`config.mk`:
```
export PLATFORM = ihp-sg13g2
export DESIGN_NAME = uart_tx_16x_flat
export DESIGN_NICKNAME = d
export VERILOG_FILES = /design/src/rtl/uart_tx_16x_if.sv /design/src/rtl/uart_tx_16x.sv /design/src/flat_wrapper.sv
export SDC_FILE = /design/constraint.sdc
export NUM_CORES = 1
export LEC_CHECK = 0
export ABC_AREA = 0
export BUFFER_PORTS_ARGS = -buffer_cell sg13g2_buf_1
export CAP_MARGIN = 15
export CORE_ASPECT_RATIO = 0.9
export CORE_MARGIN = 17
export CORE_UTILIZATION = 30
export CTS_BUF_LIST = sg13g2_buf_2 sg13g2_buf_4 sg13g2_buf_8
export CTS_CLUSTER_DIAMETER = 50
export DETAILED_ROUTE_END_ITERATION = 16
export SLEW_MARGIN = 20
export SYNTH_ARGS = -nofsm -noshare
export SYNTH_HDL_FRONTEND = slang
export SYNTH_SLANG_ARGS = --single-unit
```
`constraint.sdc`:
```
create_clock -name clk -period 1.2 [get_ports clk]
set_input_delay 0.24 -clock clk [delete_from_list [all_inputs] [get_ports clk]]
set_output_delay 0.24 -clock clk [all_outputs]
set_load 0.02 [all_outputs]
```
`src/rtl/uart_tx_16x_if.sv`:
```
// Byte-write and serial-line bundle for the 16x-oversampled UART transmitter.
// master drives the baud strobe and writes; slave is the transmitter side.
interface uart_tx_16x_if;
  logic       clk_16x;
  logic       wr_en;
  logic [7:0] din;
  logic       wr_rdy;
  logic       tx;
  logic       busy;
  logic       done;

  modport master (
    output clk_16x, wr_en, din,
    input  wr_rdy, tx, busy, done
  );

  modport slave (
    input  clk_16x, wr_en, din,
    output wr_rdy, tx, busy, done
  );
endinterface

```
`src/rtl/uart_tx_16x.sv`:
```
// UART transmitter: start, 8 data LSB-first, optional parity, 1/2 stop; 16 baud ticks per bit.
// One-entry holding register lets the next byte queue during a frame; wr_rdy low while it is full.
module uart_tx_16x #(
  parameter bit PARITY_EN  = 1'b0,
  parameter bit PARITY_ODD = 1'b0,
  parameter int STOP_BITS  = 1
) (
  input  logic          clk,
  input  logic          rst,
  uart_tx_16x_if.slave  bus
);

  typedef enum logic [2:0] {S_IDLE, S_START, S_DATA, S_PARITY, S_STOP} state_t;

  localparam logic LAST_STOP = (STOP_BITS == 2) ? 1'b1 : 1'b0;

  state_t     r_state, w_state_nxt;
  logic       r_clk16_d;
  logic [7:0] r_hold;
  logic       r_hold_valid, w_hold_valid_nxt;
  logic [7:0] r_shifter, w_shifter_nxt;
  logic [3:0] r_sample, w_sample_nxt;
  logic [2:0] r_bitpos, w_bitpos_nxt;
  logic       r_stop_cnt, w_stop_cnt_nxt;
  logic       r_tx, w_tx_nxt;
  logic       r_done, w_done_nxt;
  logic       r_busy, w_busy_nxt;
  logic       w_tick, w_wr_acc, w_load, w_parity, w_bit_end;
  logic [2:0] w_bitpos_inc;

  assign w_tick       = bus.clk_16x & ~r_clk16_d;
  assign w_wr_acc     = bus.wr_en & ~r_hold_valid;
  assign w_parity     = (^r_shifter) ^ PARITY_ODD;
  assign w_bit_end    = (r_sample == 4'd15);
  assign w_bitpos_inc = r_bitpos + 3'd1;

  always_comb begin
    w_state_nxt    = r_state;
    w_shifter_nxt  = r_shifter;
    w_sample_nxt   = r_sample;
    w_bitpos_nxt   = r_bitpos;
    w_stop_cnt_nxt = r_stop_cnt;
    w_tx_nxt       = r_tx;
    w_done_nxt     = 1'b0;
    w_load         = 1'b0;
    if (w_tick) begin
      // sample wraps 15 -> 0 on its own, which is exactly the bit boundary
      if (r_state != S_IDLE) w_sample_nxt = r_sample + 4'd1;
      case (r_state)
        S_IDLE: begin
          if (r_hold_valid) w_load = 1'b1;
        end
        S_START: begin
          if (w_bit_end) begin
            w_tx_nxt     = r_shifter[0];
            w_bitpos_nxt = 3'd0;
            w_state_nxt  = S_DATA;
          end
        end
        S_DATA: begin
          if (w_bit_end) begin
            if (r_bitpos != 3'd7) begin
              w_bitpos_nxt = w_bitpos_inc;
              w_tx_nxt     = r_shifter[w_bitpos_inc];
            end else if (PARITY_EN) begin
              w_tx_nxt    = w_parity;
              w_state_nxt = S_PARITY;
            end else begin
              w_tx_nxt       = 1'b1;
              w_stop_cnt_nxt = 1'b0;
              w_state_nxt    = S_STOP;
            end
          end
        end
        S_PARITY: begin
          if (w_bit_end) begin
            w_tx_nxt       = 1'b1;
            w_stop_cnt_nxt = 1'b0;
            w_state_nxt    = S_STOP;
          end
        end
        S_STOP: begin
          if (w_bit_end) begin
            if (r_stop_cnt == LAST_STOP) begin
              w_done_nxt = 1'b1;
              if (r_hold_valid) w_load = 1'b1;
              else              w_state_nxt = S_IDLE;
            end else begin
              w_stop_cnt_nxt = 1'b1;
            end
          end
        end
        default: w_state_nxt = S_IDLE;
      endcase
      // a queued byte chains straight into the next start bit
      if (w_load) begin
        w_shifter_nxt = r_hold;
        w_tx_nxt      = 1'b0;
        w_sample_nxt  = 4'd0;
        w_state_nxt   = S_START;
      end
    end
    w_hold_valid_nxt = w_load ? 1'b0 : (w_wr_acc ? 1'b1 : r_hold_valid);
    w_busy_nxt       = (w_state_nxt != S_IDLE) | w_hold_valid_nxt;
  end

  always_ff @(posedge clk or posedge rst) begin
    if (rst) begin
      r_state      <= S_IDLE;
      r_clk16_d    <= 1'b0;
      r_hold_valid <= 1'b0;
      r_shifter    <= 8'd0;
      r_sample     <= 4'd0;
      r_bitpos     <= 3'd0;
      r_stop_cnt   <= 1'b0;
      r_tx         <= 1'b1;
      r_done       <= 1'b0;
      r_busy       <= 1'b0;
    end else begin
      r_state      <= w_state_nxt;
      r_clk16_d    <= bus.clk_16x;
      r_hold_valid <= w_hold_valid_nxt;
      r_shifter    <= w_shifter_nxt;
      r_sample     <= w_sample_nxt;
      r_bitpos     <= w_bitpos_nxt;
      r_stop_cnt   <= w_stop_cnt_nxt;
      r_tx         <= w_tx_nxt;
      r_done       <= w_done_nxt;
      r_busy       <= w_busy_nxt;
    end
  end

  always_ff @(posedge clk or posedge rst) begin
    if (rst)           r_hold <= 8'd0;
    else if (w_wr_acc) r_hold <= bus.din;
  end

  assign bus.wr_rdy = ~r_hold_valid;
  assign bus.tx     = r_tx;
  assign bus.busy   = r_busy;
  assign bus.done   = r_done;

endmodule
```
`src/flat_wrapper.sv`:
```
// flat-port wrapper written by rule: the top's interface ports become plain ports
module uart_tx_16x_flat 
#(
  parameter bit PARITY_EN  = 1'b0,
  parameter bit PARITY_ODD = 1'b0,
  parameter int STOP_BITS  = 1
)
  (clk, rst, bus_clk_16x, bus_wr_en, bus_din, bus_wr_rdy, bus_tx, bus_busy, bus_done);
  uart_tx_16x_if bus_i ();
  input  logic clk;
  input  logic rst;
  input wire logic [$bits(bus_i.clk_16x)-1:0] bus_clk_16x;
  input wire logic [$bits(bus_i.wr_en)-1:0] bus_wr_en;
  input wire logic [$bits(bus_i.din)-1:0] bus_din;
  output wire logic [$bits(bus_i.wr_rdy)-1:0] bus_wr_rdy;
  output wire logic [$bits(bus_i.tx)-1:0] bus_tx;
  output wire logic [$bits(bus_i.busy)-1:0] bus_busy;
  output wire logic [$bits(bus_i.done)-1:0] bus_done;
  assign bus_i.clk_16x = bus_clk_16x;
  assign bus_i.wr_en = bus_wr_en;
  assign bus_i.din = bus_din;
  assign bus_wr_rdy = bus_i.wr_rdy;
  assign bus_tx = bus_i.tx;
  assign bus_busy = bus_i.busy;
  assign bus_done = bus_i.done;
  uart_tx_16x #(.PARITY_EN(PARITY_EN), .PARITY_ODD(PARITY_ODD), .STOP_BITS(STOP_BITS)) u_core (.clk(clk), .rst(rst), .bus(bus_i));
endmodule
```
`ihp-sg13g2_excerpts/config.mk`:
```
# From ihp-sg13g2/config.mk (excerpt)
# The design's config.mk overrides what is set with ?=.
export DONT_USE_CELLS += \
sg13g2_lgcp_1 \
sg13g2_sighold \
sg13g2_slgcp_1 \
sg13g2_dfrbp_2
export MIN_ROUTING_LAYER    ?= Metal2
export MAX_ROUTING_LAYER    ?= Metal5
```
`ihp-sg13g2_excerpts/tech.lef`:
```
# From ihp-sg13g2/lef/sg13g2_tech.lef (excerpt)
LAYER Metal1
  TYPE ROUTING ;
  DIRECTION HORIZONTAL ;
  PITCH 0.42 ;
  WIDTH 0.16 ;
END Metal1
LAYER Metal2
  TYPE ROUTING ;
  DIRECTION VERTICAL ;
  PITCH 0.48 ;
  WIDTH 0.20 ;
END Metal2
LAYER Metal3
  TYPE ROUTING ;
  DIRECTION HORIZONTAL ;
  PITCH 0.42 ;
  WIDTH 0.20 ;
END Metal3
LAYER Metal4
  TYPE ROUTING ;
  DIRECTION VERTICAL ;
  PITCH 0.48 ;
  WIDTH 0.20 ;
END Metal4
LAYER Metal5
  TYPE ROUTING ;
  DIRECTION HORIZONTAL ;
  PITCH 0.42 ;
  WIDTH 0.20 ;
END Metal5
# From ihp-sg13g2/lef/sg13g2_stdcell.lef (excerpt)
SITE CoreSite
  CLASS CORE ;
  SIZE 0.48 BY 3.78 ;
END CoreSite
```
`ihp-sg13g2_excerpts/setRC.tcl`:
```
# From ihp-sg13g2/setRC.tcl (excerpt)
# kohm/um and pF/um, for estimates until the routed wires are extracted.
set_layer_rc -layer Metal2 -resistance 2.53519E-03 -capacitance 1.69121E-04
set_layer_rc -layer Metal3 -resistance 1.54329E-03 -capacitance 1.82832E-04
set_layer_rc -layer Metal4 -resistance 6.31424E-04 -capacitance 1.66454E-04
set_layer_rc -layer Metal5 -resistance 6.84051E-04 -capacitance 8.57431E-05
set_wire_rc -signal -resistance 2.07259E-03 -capacitance 1.73072E-04
set_wire_rc -clock -resistance 2.48603E-03 -capacitance 1.44812E-04
```
`ihp-sg13g2_excerpts/cells.lib`:
```
/* Parts of the Liberty data used for synthesis and timing (excerpt, values as in the source). It
   holds, for a selection of cell families, the type with the most instances after synthesis (run
   1). It also covers part of the worst setup path after layout (run 1). Some of that path's arcs
   have their delay table, in full. Further tables are examples, with their first few index points
   only. Other cells, attributes and tables are omitted. */
/* ihp-sg13g2/lib/sg13g2_stdcell_typ_1p20V_25C.lib */
library (sg13g2_stdcell_typ_1p20V_25C) {
  delay_model : table_lookup;
  capacitive_load_unit (1,pf);
  leakage_power_unit : "1pW";
  time_unit : "1ns";
  voltage_unit : "1V";
  nom_temperature : 25;
  nom_voltage : 1.2;
  operating_conditions (sg13g2_stdcell_typ_1p20V_25C) {
    process : 1;
    temperature : 25;
    voltage : 1.2;
  }
  power_lut_template (POWER_7x7ds1) {
    variable_1 : input_transition_time;
    variable_2 : total_output_net_capacitance;
  }
  lu_table_template (TIMING_DELAY_7x7ds1) {
    variable_1 : input_net_transition;
    variable_2 : total_output_net_capacitance;
  }
  power_lut_template (passive_POWER_7x1ds1) {
    variable_1 : input_transition_time;
  }
  cell (sg13g2_and2_1) {
    area : 9.072;
    pin (X) {
      direction : "output";
      function : "(A*B)";
      max_capacitance : 0.3;
      timing () {
        related_pin : "B";
        timing_sense : positive_unate;
        timing_type : combinational;
        cell_rise (TIMING_DELAY_7x7ds1) {
          index_1 ("0.0186, 0.0966, 0.174, 0.3294, 0.6408, 1.263, 2.5074");
          index_2 ("0.001, 0.0234, 0.039, 0.0648, 0.108, 0.18, 0.3");
          values ( \
            "0.0708644, 0.139707, 0.183297, 0.254913, 0.374553, 0.573992, 0.906072", \
            "0.101782, 0.171414, 0.21506, 0.286705, 0.406499, 0.60576, 0.938076", \
            "0.12286, 0.19369, 0.237393, 0.309169, 0.428788, 0.628273, 0.960245", \
            "0.153264, 0.226618, 0.270243, 0.341977, 0.461873, 0.661303, 0.993491", \
            "0.194895, 0.275986, 0.319144, 0.390797, 0.510158, 0.709518, 1.04161", \
            "0.249501, 0.343695, 0.388548, 0.460117, 0.57928, 0.778562, 1.11102", \
            "0.321032, 0.436225, 0.485923, 0.559083, 0.679413, 0.879465, 1.2122" \
          );
        }
      }
    }
    pin (A) {
      direction : "input";
      capacitance : 0.00254256;
      rise_capacitance : 0.00254437;
      fall_capacitance : 0.00254074;
    }
    pin (B) {
      direction : "input";
      capacitance : 0.00253612;
      rise_capacitance : 0.0025895;
      fall_capacitance : 0.00248274;
    }
  }
  cell (sg13g2_dfrbpq_1) {
    area : 48.9888;
    cell_leakage_power : 510.516;
    pin (Q) {
      direction : "output";
      function : "IQ";
      max_capacitance : 0.3;
      timing () {
        related_pin : "CLK";
        timing_sense : non_unate;
        timing_type : rising_edge;
        cell_rise (TIMING_DELAY_7x7ds1) {
          index_1 ("0.0186, 0.0966, 0.174, 0.3294, 0.6408, 1.263, 2.5074");
          index_2 ("0.001, 0.0234, 0.039, 0.0648, 0.108, 0.18, 0.3");
          values ( \
            "0.156312, 0.221556, 0.264872, 0.336742, 0.456284, 0.655461, 0.98727", \
            "0.193883, 0.259702, 0.303134, 0.374646, 0.494267, 0.693571, 1.02603", \
            "0.219552, 0.28525, 0.328671, 0.400172, 0.519756, 0.718981, 1.05283", \
            "0.258003, 0.323679, 0.367198, 0.438686, 0.558207, 0.75734, 1.0894", \
            "0.313349, 0.378983, 0.422406, 0.494019, 0.613563, 0.812697, 1.14462", \
            "0.389671, 0.455303, 0.498808, 0.570266, 0.689911, 0.889149, 1.22102", \
            "0.492522, 0.55849, 0.601935, 0.673454, 0.793027, 0.992345, 1.32417" \
          );
        }
      }
    }
    pin (CLK) {
      direction : "input";
      capacitance : 0.00276968;
      rise_capacitance : 0.00296935;
      fall_capacitance : 0.00253673;
      internal_power () {
        rise_power (passive_POWER_7x1ds1) {
          index_1 ("0.0186, 0.0966, 0.174");
          values ( \
            "0.0110468, 0.0106605, 0.0106869" \
          );
        }
      }
    }
    pin (D) {
      direction : "input";
      capacitance : 0.00141962;
      rise_capacitance : 0.00140953;
      fall_capacitance : 0.00142972;
    }
    pin (RESET_B) {
      direction : "input";
      capacitance : 0.00508666;
      rise_capacitance : 0.00509659;
      fall_capacitance : 0.00507838;
    }
    ff (IQ,IQN) {
      clear : "RESET_B'";
      clocked_on : "CLK";
      next_state : "D";
    }
  }
  cell (sg13g2_mux2_1) {
    area : 18.144;
    cell_leakage_power : 246.339;
    pin (X) {
      direction : "output";
      function : "(!S*A0)+(S*A1)";
      max_capacitance : 0.3;
      internal_power () {
        related_pin : "S";
        rise_power (POWER_7x7ds1) {
          index_1 ("0.0186, 0.0966, 0.174");
          index_2 ("0.001, 0.0234, 0.039");
          values ( \
            "0.00907677, 0.00945737, 0.00948487", \
            "0.00898543, 0.00934673, 0.00940513", \
            "0.00895423, 0.00924473, 0.00930633" \
          );
        }
      }
    }
    pin (A0) {
      direction : "input";
      capacitance : 0.00278055;
      rise_capacitance : 0.00282301;
      fall_capacitance : 0.00273808;
    }
    pin (A1) {
      direction : "input";
      capacitance : 0.00288461;
      rise_capacitance : 0.0029269;
      fall_capacitance : 0.00284232;
    }
    pin (S) {
      direction : "input";
      capacitance : 0.00505031;
      rise_capacitance : 0.00509659;
      fall_capacitance : 0.00500403;
    }
  }
  cell (sg13g2_nand4_1) {
    area : 10.8864;
    pin (Y) {
      direction : "output";
      function : "!(A*B*C*D)";
      max_capacitance : 0.3;
      timing () {
        related_pin : "D";
        timing_sense : negative_unate;
        timing_type : combinational;
        cell_fall (TIMING_DELAY_7x7ds1) {
          index_1 ("0.0186, 0.0966, 0.174, 0.3294, 0.6408, 1.263, 2.5074");
          index_2 ("0.001, 0.0234, 0.039, 0.0648, 0.108, 0.18, 0.3");
          values ( \
            "0.0829563, 0.26089, 0.383439, 0.585524, 0.924268, 1.4886, 2.429", \
            "0.108794, 0.289985, 0.412895, 0.615797, 0.954387, 1.51909, 2.45905", \
            "0.1265, 0.313436, 0.436884, 0.639755, 0.978807, 1.54337, 2.48389", \
            "0.15249, 0.354015, 0.480567, 0.684932, 1.02435, 1.58912, 2.53059", \
            "0.187634, 0.422377, 0.557601, 0.77073, 1.11463, 1.68012, 2.62139", \
            "0.228723, 0.531543, 0.685669, 0.918641, 1.28188, 1.86062, 2.80524", \
            "0.284925, 0.693449, 0.885356, 1.15815, 1.56272, 2.18255, 3.1595" \
          );
        }
      }
    }
    pin (A) {
      direction : "input";
      capacitance : 0.00287103;
      rise_capacitance : 0.00290247;
      fall_capacitance : 0.00283958;
    }
    pin (B) {
      direction : "input";
      capacitance : 0.00301034;
      rise_capacitance : 0.00310698;
      fall_capacitance : 0.00291369;
    }
    pin (C) {
      direction : "input";
      capacitance : 0.00302907;
      rise_capacitance : 0.00313842;
      fall_capacitance : 0.00291972;
    }
    pin (D) {
      direction : "input";
      capacitance : 0.00299934;
      rise_capacitance : 0.00312127;
      fall_capacitance : 0.00287742;
    }
  }
  cell (sg13g2_o21ai_1) {
    area : 9.072;
    cell_leakage_power : 126.64;
    pin (Y) {
      direction : "output";
      function : "!((A1+A2)*B1)";
      max_capacitance : 0.3;
    }
    pin (A1) {
      direction : "input";
      capacitance : 0.00337155;
      rise_capacitance : 0.00346418;
      fall_capacitance : 0.00327892;
    }
    pin (A2) {
      direction : "input";
      capacitance : 0.0033406;
      rise_capacitance : 0.00352754;
      fall_capacitance : 0.00315366;
    }
    pin (B1) {
      direction : "input";
      capacitance : 0.00320963;
      rise_capacitance : 0.00329962;
      fall_capacitance : 0.00311964;
    }
  }
}
```
# [The excerpt's cells in the synthesized netlist (run 1)]
[synth_cell_usage] cell_type="dfrbpq_1" n=31 area_um2=1518.7
[synth_cell_usage] cell_type="mux2_1" n=18 area_um2=326.6
[synth_cell_usage] cell_type="o21ai_1" n=17 area_um2=154.2
[synth_cell_usage] cell_type="nand4_1" n=2 area_um2=21.8
[synth_cell_usage] cell_type="and2_1" n=2 area_um2=18.1
[synth_cell_usage] cell_type="other types (19)" n=82 area_um2=756.5
[synth_cell_usage] cell_type="total" n=152 area_um2=2795.9

# [Slew, load and delay along the final worst setup path (run 1)]
# Extracted parasitics: loads include the wires, and delays are computed at the effective capacitance, not at the whole load.
[layout_launch] kind="register -> register" launch_clock_arrival_ns=0.2197
[layout_arcs] cell_type="dfrbpq_1" pins="CLK->Q" edges="rise->rise" input_wire_delay_ns=0.0000 input_slew_ns=0.0370 load_cap_pF=0.0283 cell_delay_ns=0.2442 out_arrival_ns=0.4639
[layout_arcs] cell_type="and2_1" pins="B->X" edges="rise->rise" input_wire_delay_ns=0.0003 input_slew_ns=0.1206 load_cap_pF=0.0187 cell_delay_ns=0.1635 out_arrival_ns=0.6277
[layout_arcs] cell_type="nand4_1" pins="D->Y" edges="rise->fall" input_wire_delay_ns=0.0002 input_slew_ns=0.0869 load_cap_pF=0.0206 cell_delay_ns=0.2633 out_arrival_ns=0.8911
[layout_arcs] cell_type="nor4_1" pins="B->Y" edges="fall->rise" input_wire_delay_ns=0.0004 input_slew_ns=0.2550 load_cap_pF=0.0042 cell_delay_ns=0.2057 out_arrival_ns=1.0972
[layout_arcs] cell_type="a22oi_1" pins="B1->Y" edges="rise->fall" input_wire_delay_ns=0.0000 input_slew_ns=0.1475 load_cap_pF=0.0033 cell_delay_ns=0.0873 out_arrival_ns=1.1846
[layout_path_end] arrival_time_ns=1.1846 required_ns=1.3002 path_slack_ns=0.1157

==> flow_metrics.py, run 1 <==
metrics = {
    "timing": {
        "slew_viol_final": 0,
        "drv_fanout": 0,
        "setup_viol": 0,
        "max_slew_margin": 0.876,
        "tightest_slew_ns": 0.312,
        "fin_crit_ns": 1.08,
        "skew_ns": 0.00622,
        "whs_ns": 0.120,
        "max_freq_mhz": 922,
        "fin_crit_sh": 0.904,
        "rsz0062_at_grt": "false",
        "tns_ns": 0,
        "hold_viol": 0,
    },
    "cts": {
        "cts_setup_buffers": 0,
        "cts_htree_levels": 3,
        "clk_path_buf_depth": 2,
        "path_clk_slew_ns": 0.04,
        "post_cts_resized": 0,
        "cts_tree": "built",
        "hold_buffers": 0,
        "cts-buffers-inserted": 9,
        "cts.sink_count": 31,
        "root_buffer": "buf_4",
        "clkLatencyLatePin_ns": 0.22,
    },
    "pwr": {
        "p_per_area_mw_per_mm2": 786,
        "p_leak_nw": 369,
        "p_total_w": 0.00244,
        "ir_worst_vdd_mv": 5.99,
    },
    "synth": {
        "ys_top_cells_by_count": "dfrbpq_1 (31), mux2_1 (18), o21ai_1 (17)",
        "synth_top_cell_by_area": "dfrbpq_1",
        "yosysMostFrequentCell": "dfrbpq_1",
        "netlist_instances": 152,
        "synth-seq-cells": 31,
        "yosysUniqueCellTypes": 24,
        "synth_area_per_cell_um2": 18.4,
        "yosysWarnings": 1,
        "synth_area_leaders": "dfrbpq_1 (54%), mux2_1 (12%), o21ai_1 (5.5%), nand2_1 (3.9%), a21oi_1 (2.9%)",
        "ys.flop_type": "dfrbpq_1",
        "ys_seq_area_frac": 0.543,
        "synth_nets": 164,
        "syn_area_mm2": 0.00280,
        "yosys.area.top_type_share": 0.543,
    },
    "grt": {
        "grt_pass1_vias": 1288,
        "grt_max_degree": 9,
        "grt-ovfl-total": 0,
        "grt_usage": 0.0391,
        "grt_pass1_wl_um": 7340,
        "antenna_found_initial": 0,
    },
    "setup_path": {
        "worst_ep_arrival_time_ns": 1.18,
        "crit_type": "flop to flop",
        "ff2ff_path_depth": 4,
        "crit_path_max_fanout": 7,
        "rr_endpoint": "u_core.bus.tx$_DFFE_PP1P_",
        "r2r_slack_ns": 0.12,
        "r2r-start": "u_core.r_sample[0]$_DFFE_PP0P_",
        "startpoint_type": "flop",
        "worstPathRequired_ns": 1.30,
        "endpoint_kind": "flop",
    },
    "finish": {
        "areaGrowthSynthToFinish_pct": 10.8,
        "num_antenna_cells": 0,
        "nets": 201,
        "fillers": 576,
        "drive_above_1_share": 0.0798,
    },
    "die": {
        "coreArea_mm2": 0.00881,
        "taps": 0,
        "num_io_pins": 16,
        "die_w_um": 136,
        "start_util": 0.318,
        "dieArea_mm2": 0.0170,
        "num_rows": 23,
        "fp.dieH_um": 126,
    },
    "detailed_routing": {
        "route.antenna.remaining_nets": 0,
        "vias": 1157,
        "detail_route.wl_per_cell_um": 23.2,
        "drcViolationCount": 0,
        "drt-total-wl_um": 4360,
        "initialDrtViolationCount": 55,
        "vias_per_cell": 6.15,
        "dr.pass1.iters": 4,
    },
    "min_path": {
        "whs_path_depth": 1,
        "hp-class": "primary input to flop",
        "hold_end": "u_core.r_clk16_d$_DFF_PP0_",
        "min_from": "bus_clk_16x",
    },
    "placed_design": {
        "place_congestion": 0.467,
        "hpwl_um": 3270,
        "port-buffer-count": 15,
    },
    "outcome": {
        "outcome": "finished, final reports clean",
    },
    "flow_run": {
        "maxCapViolCount": 0,
    },
}
## per-stage QoR
step	utilization	cell area (um2)	setup WS (ns)	std cells
after floorplan	-	2800	0.189	152
after global placement	0.336	2960	0.128	178
after detailed placement	0.336	2960	0.0853	178
after CTS	0.352	3100	0.133	188
after global routing	0.352	3100	0.00637	188
final	0.352	3100	0.116	188
## placed cells by master (no fill, tap or decap)
cell type,n
dfrbpq_1,31
buf_1,28
mux2_1,18
o21ai_1,17
nand2_1,15
buf_4,11
nand2b_1,9
a21oi_1,9
nor2_1,8
nand3_1,8
inv_1,7
nor3_1,5
nor4_1,3
a21o_1,3
and2_1,2
nand4_1,2
nor2b_1,2
or2_1,2
a22oi_1,2
nor2b_2,1
nor2_2,1
nand3b_1,1
or3_1,1
buf_2,1
buf_8,1
## flip-flops by register name, indices dropped and copies added, names as in the netlist
register,flops
u_core.r_shifter,8
u_core.bus.tx,1
u_core.bus.done,1
u_core.r_bitpos,3
u_core.r_clk16_d,1
u_core.r_hold_valid,1
u_core.r_hold,8
u_core.bus.busy,1
u_core.r_state,3
u_core.r_sample,4
## final cells by class
type	instances	area, um2	share of cell area
timing repair buffer	32	265	0.0855
clock buffer	9	131	0.0422
inverter	6	32.7	0.0105
multi-input combinational	109	1150	0.370
clock inverter	1	5.44	0.00176
sequential	31	1520	0.490
## how the worst max path moves through the flow
stage,cells past startpoint,endpoint,from
floorplan,6,u_core.bus.tx$_DFFE_PP1P_,bus_clk_16x
global placement,6,u_core.r_bitpos[2]$_DFFE_PP0P_,bus_clk_16x
detailed placement,5,u_core.bus.tx$_DFFE_PP1P_,bus_clk_16x
CTS,5,u_core.r_bitpos[2]$_DFFE_PP0P_,u_core.r_sample[0]$_DFFE_PP0P_
global route,5,u_core.r_bitpos[2]$_DFFE_PP0P_,u_core.r_sample[0]$_DFFE_PP0P_
finish,4,u_core.bus.tx$_DFFE_PP1P_,u_core.r_sample[0]$_DFFE_PP0P_
## power by group
| part | internal [W] | switching (W) | total [W] |
|---|---|---|---|
| clock | 0.000276 | 0.000240 | 0.000517 |
| combinational | 0.000140 | 0.000158 | 0.000298 |
| sequential | 0.00154 | 0.0000822 | 0.00162 |
| total | 0.00196 | 0.000480 | 0.00244 |
## worst max-delay path: stages (launching register included)
cell	delay, ns
dfrbpq_1	0.24
and2_1	0.16
nand4_1	0.26
nor4_1	0.21
a22oi_1	0.09
## logic make-up after synthesis
group	synth area share
DFF	0.543
muxes	0.117
AOI/OAI and AO/OA	0.106
buffers and inverters	0.0467
and+or+nand+nor	0.188
## metal layers
layer	wire (um)	share of wire	vias to the layer above	track usage
Metal1	-	-	627	-
Metal2	2250	0.52	521	0.0904
Metal3	2080	0.48	9	0.0681
Metal4	30	0.0069	0	0
Metal5	0	0	-	0
Note: power is estimated with default switching activity, not from simulation.
==> inputs of run 2 (changes only) <==
CELL_PAD_IN_SITES_DETAIL_PLACEMENT = 0   (was unset)
CELL_PAD_IN_SITES_GLOBAL_PLACEMENT = 2   (was unset)
PLACE_DENSITY_LB_ADDON = 0.1   (was unset)
==> flow_metrics.py, run 2 (synthesis results as in run 1) <==
metrics = {
    "flow_run": {
        "maxCapViolCount": 0,
    },
    "die": {
        "die_w_um": 136,
        "coreArea_mm2": 0.00881,
        "num_io_pins": 16,
        "fp.dieH_um": 126,
        "start_util": 0.318,
        "num_rows": 23,
        "taps": 0,
        "dieArea_mm2": 0.0170,
    },
    "pwr": {
        "p_per_area_mw_per_mm2": 788,
        "p_leak_nw": 368,
        "ir_worst_vdd_mv": 10.8,
    },
    "timing": {
        "tightest_slew_ns": 0.238,
        "fin_crit_sh": 0.914,
        "rsz0062_at_grt": "false",
        "max_freq_mhz": 912,
        "fin_crit_ns": 1.10,
        "drv_fanout": 0,
        "layout_setup_ws_ns": 0.103,
        "setup_viol": 0,
        "skew_ns": 0.00431,
        "max_slew_margin": 0.905,
        "hold_viol": 0,
        "slew_viol_final": 0,
        "tns_ns": 0,
    },
    "detailed_routing": {
        "vias_per_cell": 6.20,
        "dr.pass1.iters": 4,
        "drt-total-wl_um": 4720,
        "initialDrtViolationCount": 100,
        "detail_route.wl_per_cell_um": 24.7,
        "route.antenna.remaining_nets": 0,
        "drcViolationCount": 0,
        "vias": 1185,
    },
    "finish": {
        "top_regs": "u_core.r_hold: 8 flops, u_core.r_shifter: 8 flops, u_core.r_sample: 4 flops",
        "areaGrowthSynthToFinish_pct": 10.6,
        "num_antenna_cells": 0,
        "drive_above_1_share": 0.0733,
        "layout_common_cells": "buf_1 (32), dfrbpq_1 (31), mux2_1 (18), o21ai_1 (17), nand2_1 (15)",
        "layout_commonest_cell": "buf_1",
        "fillers": 579,
        "nets": 204,
        "stdcell_area_mm2": 0.00309,
        "postLayoutCoreUtil": 0.351,
    },
    "setup_path": {
        "crit_start": "u_core.r_sample[0]$_DFFE_PP0P_",
        "r2r_slack_ns": 0.10,
        "crit_path_max_fanout": 7,
        "worstSetupEndpoint": "u_core.r_shifter[7]$_DFFE_PP0P_",
        "startpoint_type": "flop",
        "worst_ep_arrival_time_ns": 1.20,
        "ff2ff_path_depth": 5,
        "worstPathRequired_ns": 1.30,
        "rr_endpoint": "u_core.r_shifter[7]$_DFFE_PP0P_",
        "crit_type": "flop to flop",
        "endpoint_kind": "flop",
        "r2r-start": "u_core.r_sample[0]$_DFFE_PP0P_",
    },
    "grt": {
        "grt_pass1_wl_um": 7880,
        "grt_pass1_vias": 1316,
        "grt-ovfl-total": 0,
        "antenna_found_initial": 0,
        "grt_usage": 0.0432,
        "grt_max_degree": 9,
    },
    "placed_design": {
        "port-buffer-count": 15,
        "postPlaceCellArea_mm2": 0.00296,
        "place_congestion": 0.469,
        "pre_cts_ws_ns": 0.0551,
        "hpwl_um": 3680,
    },
    "cts": {
        "path_clk_slew_ns": 0.04,
        "cts_setup_buffers": 0,
        "post_cts_resized": 0,
        "clkLatencyLatePin_ns": 0.22,
        "root_buffer": "buf_4",
        "hold_buffers": 0,
        "clk_path_buf_depth": 2,
        "cts-buffers-inserted": 9,
        "cts.sink_count": 31,
        "cts_htree_levels": 3,
        "cts_tree": "built",
    },
    "min_path": {
        "hp-class": "primary input to flop",
    },
    "outcome": {
        "outcome": "finished, final reports clean",
    },
}
[run 2: changes by cell type in the layout (fill, tap and decap cells not counted), sizes merged]
cell / before / now
buf: 41 / 44
[run 2: stage by stage]
stage | power (W) | hold WS [ns] | std cells
after floorplan | 0.00186 | 0.272 | 152
after global placement | 0.00194 | 0.307 | 181
after detailed placement | 0.00194 | 0.311 | 181
after CTS | 0.00245 | 0.115 | 191
after global routing | 0.00256 | 0.106 | 191
final | 0.00244 | 0.127 | 191
[run 2: area by class of cell]
type / count / area, um2 / area share
multi-input combinational: 109 / 1150 / 0.371
clock inverter: 1 / 5.44 / 0.00176
inverter: 6 / 32.7 / 0.0106
sequential: 31 / 1520 / 0.491
clock buffer: 9 / 131 / 0.0422
timing repair buffer: 35 / 259 / 0.0839
[run 2: critical path, stage by stage, from the launching register on]
cell and delay (ns):
dfrbpq_1 0.25, nand4_1 0.17, buf_2 0.14, a21o_1 0.15, buf_2 0.13, mux2_1 0.14
[run 2: worst min-delay path by stage]
stage | startpoint | slack [ns] | depth (start not counted) | to
CTS | bus_clk_16x | 0.12 | 1 | u_core.r_clk16_d$_DFF_PP0_
global route | bus_clk_16x | 0.11 | 1 | u_core.r_clk16_d$_DFF_PP0_
detailed placement | u_core.r_hold[0]$_DFFE_PP0P_ | 0.31 | 1 | u_core.r_shifter[0]$_DFFE_PP0P_
global placement | u_core.r_hold[5]$_DFFE_PP0P_ | 0.31 | 1 | u_core.r_shifter[5]$_DFFE_PP0P_
finish | bus_clk_16x | 0.13 | 1 | u_core.r_clk16_d$_DFF_PP0_
floorplan | bus_clk_16x | 0.27 | 0 | u_core.r_clk16_d$_DFF_PP0_
[run 2: layer usage]
layer,vias to the layer above,wire (um),global-route usage
Metal1,635,-,-
Metal3,12,2250,0.0779
Metal2,538,2400,0.0966
Metal5,-,0,0
Metal4,0,61,0
[run 2: where the power goes]
group          total, W  internal, W  switching (W)
combinational  0.000316     0.000143       0.000173
sequential      0.00161      0.00154      0.0000732
clock          0.000509     0.000276       0.000233
total           0.00244      0.00196       0.000480
==> inputs of run 3 (changes only) <==
ABC_AREA = 1   (was 0)
==> flow_metrics.py, run 3 <==
metrics = {
    "outcome": {
        "outcome": "finished, final reports clean",
    },
    "cts": {
        "cts_tree": "built",
        "cts-buffers-inserted": 9,
        "clk_path_buf_depth": 2,
        "cts.sink_count": 31,
        "root_buffer": "buf_4",
        "path_clk_slew_ns": 0.04,
        "cts_htree_levels": 3,
        "clkLatencyLatePin_ns": 0.23,
    },
    "timing": {
        "rsz0062_at_grt": "false",
        "setup_viol": 0,
        "max_slew_margin": 0.907,
        "fin_crit_sh": 0.889,
        "fin_crit_ns": 1.07,
        "hold_viol": 0,
        "drv_fanout": 0,
        "tightest_slew_ns": 0.234,
        "tns_ns": 0,
        "max_freq_mhz": 938,
        "skew_ns": 0.00956,
        "slew_viol_final": 0,
    },
    "die": {
        "die_w_um": 134,
        "dieArea_mm2": 0.0167,
        "fp.dieH_um": 124,
        "num_rows": 23,
        "coreArea_mm2": 0.00868,
        "start_util": 0.314,
        "num_io_pins": 16,
        "taps": 0,
    },
    "synth": {
        "yosysMostFrequentCell": "dfrbpq_1",
        "syn_area_mm2": 0.00273,
        "ys.flop_type": "dfrbpq_1",
        "synth_comb_area_leader": "simple AND/OR/NAND/NOR gates",
        "synth_area_per_cell_um2": 15.5,
        "synth-xor-area-share": 0,
        "yosys-mux-area-fraction": 0.0133,
        "synth_top_cell_by_area": "dfrbpq_1",
        "synth_area_leaders": "dfrbpq_1 (56%), a21oi_1 (7.3%), nand2_1 (6.9%), nor2_1 (6.9%), inv_1 (4.4%)",
        "synth_nets": 188,
        "yosys.area_share.simple": 0.266,
        "ys_top_cells_by_count": "dfrbpq_1 (31), nand2_1 (26), nor2_1 (26)",
        "yosys.area.top_type_share": 0.557,
        "synth-seq-cells": 31,
        "yosysUniqueCellTypes": 22,
        "netlist_instances": 176,
        "ys_seq_area_frac": 0.557,
        "yosysWarnings": 1,
        "synth_compound_area_frac": 0.102,
    },
    "pwr": {
        "pwr-share-comb": 0.230,
        "ir_worst_vdd_mv": 10.4,
        "p_int_w": 0.00255,
        "p_sw_w": 0.000874,
        "p_total_w": 0.00343,
        "sw_frac_of_total": 0.255,
        "p_seq_frac": 0.616,
        "p_leak_nw": 357,
        "clock_power_share": 0.155,
        "p_per_area_mw_per_mm2": 1120,
    },
    "setup_path": {
        "startpoint_type": "flop",
        "worstPathRequired_ns": 1.30,
        "crit_path_max_fanout": 8,
        "crit_type": "flop to flop",
        "worst_ep_arrival_time_ns": 1.17,
        "endpoint_kind": "flop",
    },
    "finish": {
        "layout_commonest_cell": "dfrbpq_1",
        "postLayoutCoreUtil": 0.353,
        "nets": 226,
        "drive_above_1_share": 0.122,
        "top_regs": "u_core.r_hold: 8 flops, u_core.r_shifter: 8 flops, u_core.r_sample: 4 flops",
        "areaGrowthSynthToFinish_pct": 12.4,
        "fillers": 592,
        "regArea_mm2": 0.00152,
        "multiInputGateArea_mm2": 0.00104,
        "final_cells": 213,
        "num_antenna_cells": 0,
        "layout_common_cells": "dfrbpq_1 (31), nand2_1 (26), buf_1 (26), nor2_1 (25), inv_1 (23)",
    },
    "grt": {
        "antenna_found_initial": 0,
        "grt_max_degree": 9,
        "grt_usage": 0.0426,
        "grt_pass1_wl_um": 7440,
        "grt_pass1_vias": 1256,
        "grt-ovfl-total": 0,
    },
    "min_path": {
        "hp-class": "primary input to flop",
    },
    "flow_run": {
        "maxCapViolCount": 0,
    },
    "detailed_routing": {
        "vias": 1168,
        "dr.pass1.iters": 4,
        "route.antenna.remaining_nets": 0,
        "vias_per_cell": 5.48,
        "drcViolationCount": 0,
        "drt-total-wl_um": 4630,
        "initialDrtViolationCount": 46,
        "detail_route.wl_per_cell_um": 21.7,
    },
    "placed_design": {
        "place_congestion": 0.465,
        "hpwl_um": 3660,
        "port-buffer-count": 15,
        "dp_cells": 203,
    },
}
==> run 3: changes by cell type after synthesis, sizes merged, moves of 3 or more <==
cell    before  now
nor2         9   30
nor3         5    8
a21oi        9   23
nand2       15   30
a21o         3    0
o21ai       17    7
inv          6   24
mux2        18    2
nor2b        3    6
nand2b       9    2
nor4         3    0
buf          6    2
==> run 3: metal layers <==
| metal | global-route usage | part of all wire | wire length [um] |
|---|---|---|---|
| Metal5 | 0 | 0 | 0 |
| Metal3 | 0.0791 | 0.50 | 2330 |
| Metal4 | 0 | 0.0028 | 13 |
| Metal2 | 0.0920 | 0.49 | 2290 |
==> run 3: metrics by stage <==
stage / instance area, um2 / hold WS, ns / worst slack (ns)
2_1_floorplan: 2730 / 0.268 / 0.203
3_3_place_gp: 2920 / 0.284 / 0.0931
3_5_place_dp: 2920 / 0.284 / 0.0532
4_1_cts: 3060 / 0.0978 / 0.123
5_1_grt: 3060 / 0.0855 / 0.00518
6_report: 3060 / 0.110 / 0.134
==> run 3: logic make-up (layout without fill, tap and decap cells) <==
logic type | after synthesis | after routing
and+or+nand+nor | 87 | 87
AOI/OAI and AO/OA | 30 | 30
muxes | 2 | 2
DFF | 31 | 31
buffers and inverters | 26 | 63
==> run 3: power by group through the flow <==
stage          Clock, W  Sequential (W)  Combinational [W]
6_report       0.000529         0.00211           0.000787
3_3_place_gp          0         0.00213           0.000789
4_1_cts        0.000547         0.00212           0.000794
3_5_place_dp          0         0.00213           0.000791
5_1_grt        0.000587         0.00215           0.000897
2_1_floorplan         0         0.00209           0.000588
==> run 3: critical path: stages, from the launching register on <==
cell	delay [ns]
dfrbpq_1	0.21
nand2_1	0.10
nor2_2	0.10
nor2_1	0.08
nor3_2	0.11
buf_2	0.15
buf_8	0.10
nor2_1	0.03
a21oi_1	0.05
==> run 3: timing repair <==
| action | in CTS | in global routing |
|---|---|---|
| resized for setup | 0 | 1 |
| hold buffers | 0 | 0 |
| setup buffers | 0 | 0 |
| endpoints found under the setup margin | 0 | 1 |
==> run 3: cell type report <==
cell class                      instances  area share
Sequential cell                        31       0.496
Inverter                               24      0.0450
Clock inverter                          1     0.00178
Timing Repair Buffer                   29      0.0752
Clock buffer                            9      0.0426
Multi-Input combinational cell        119       0.340
==> run 3: final timing paths <==
kind	from	to	slack (ns)	cells past startpoint
min in group asynchronous	rst	u_core.r_sample[0]$_DFFE_PP0P_	0.33	2
min reg2reg	u_core.r_hold[0]$_DFFE_PP0P_	u_core.r_shifter[0]$_DFFE_PP0P_	0.29	2
min	bus_clk_16x	u_core.r_clk16_d$_DFF_PP0_	0.11	1
max	u_core.r_sample[0]$_DFFE_PP0P_	u_core.r_shifter[6]$_DFFE_PP0P_	0.13	8
max in group asynchronous	rst	u_core.r_shifter[2]$_DFFE_PP0P_	0.56	3
max reg2reg	u_core.r_sample[0]$_DFFE_PP0P_	u_core.r_shifter[6]$_DFFE_PP0P_	0.13	8
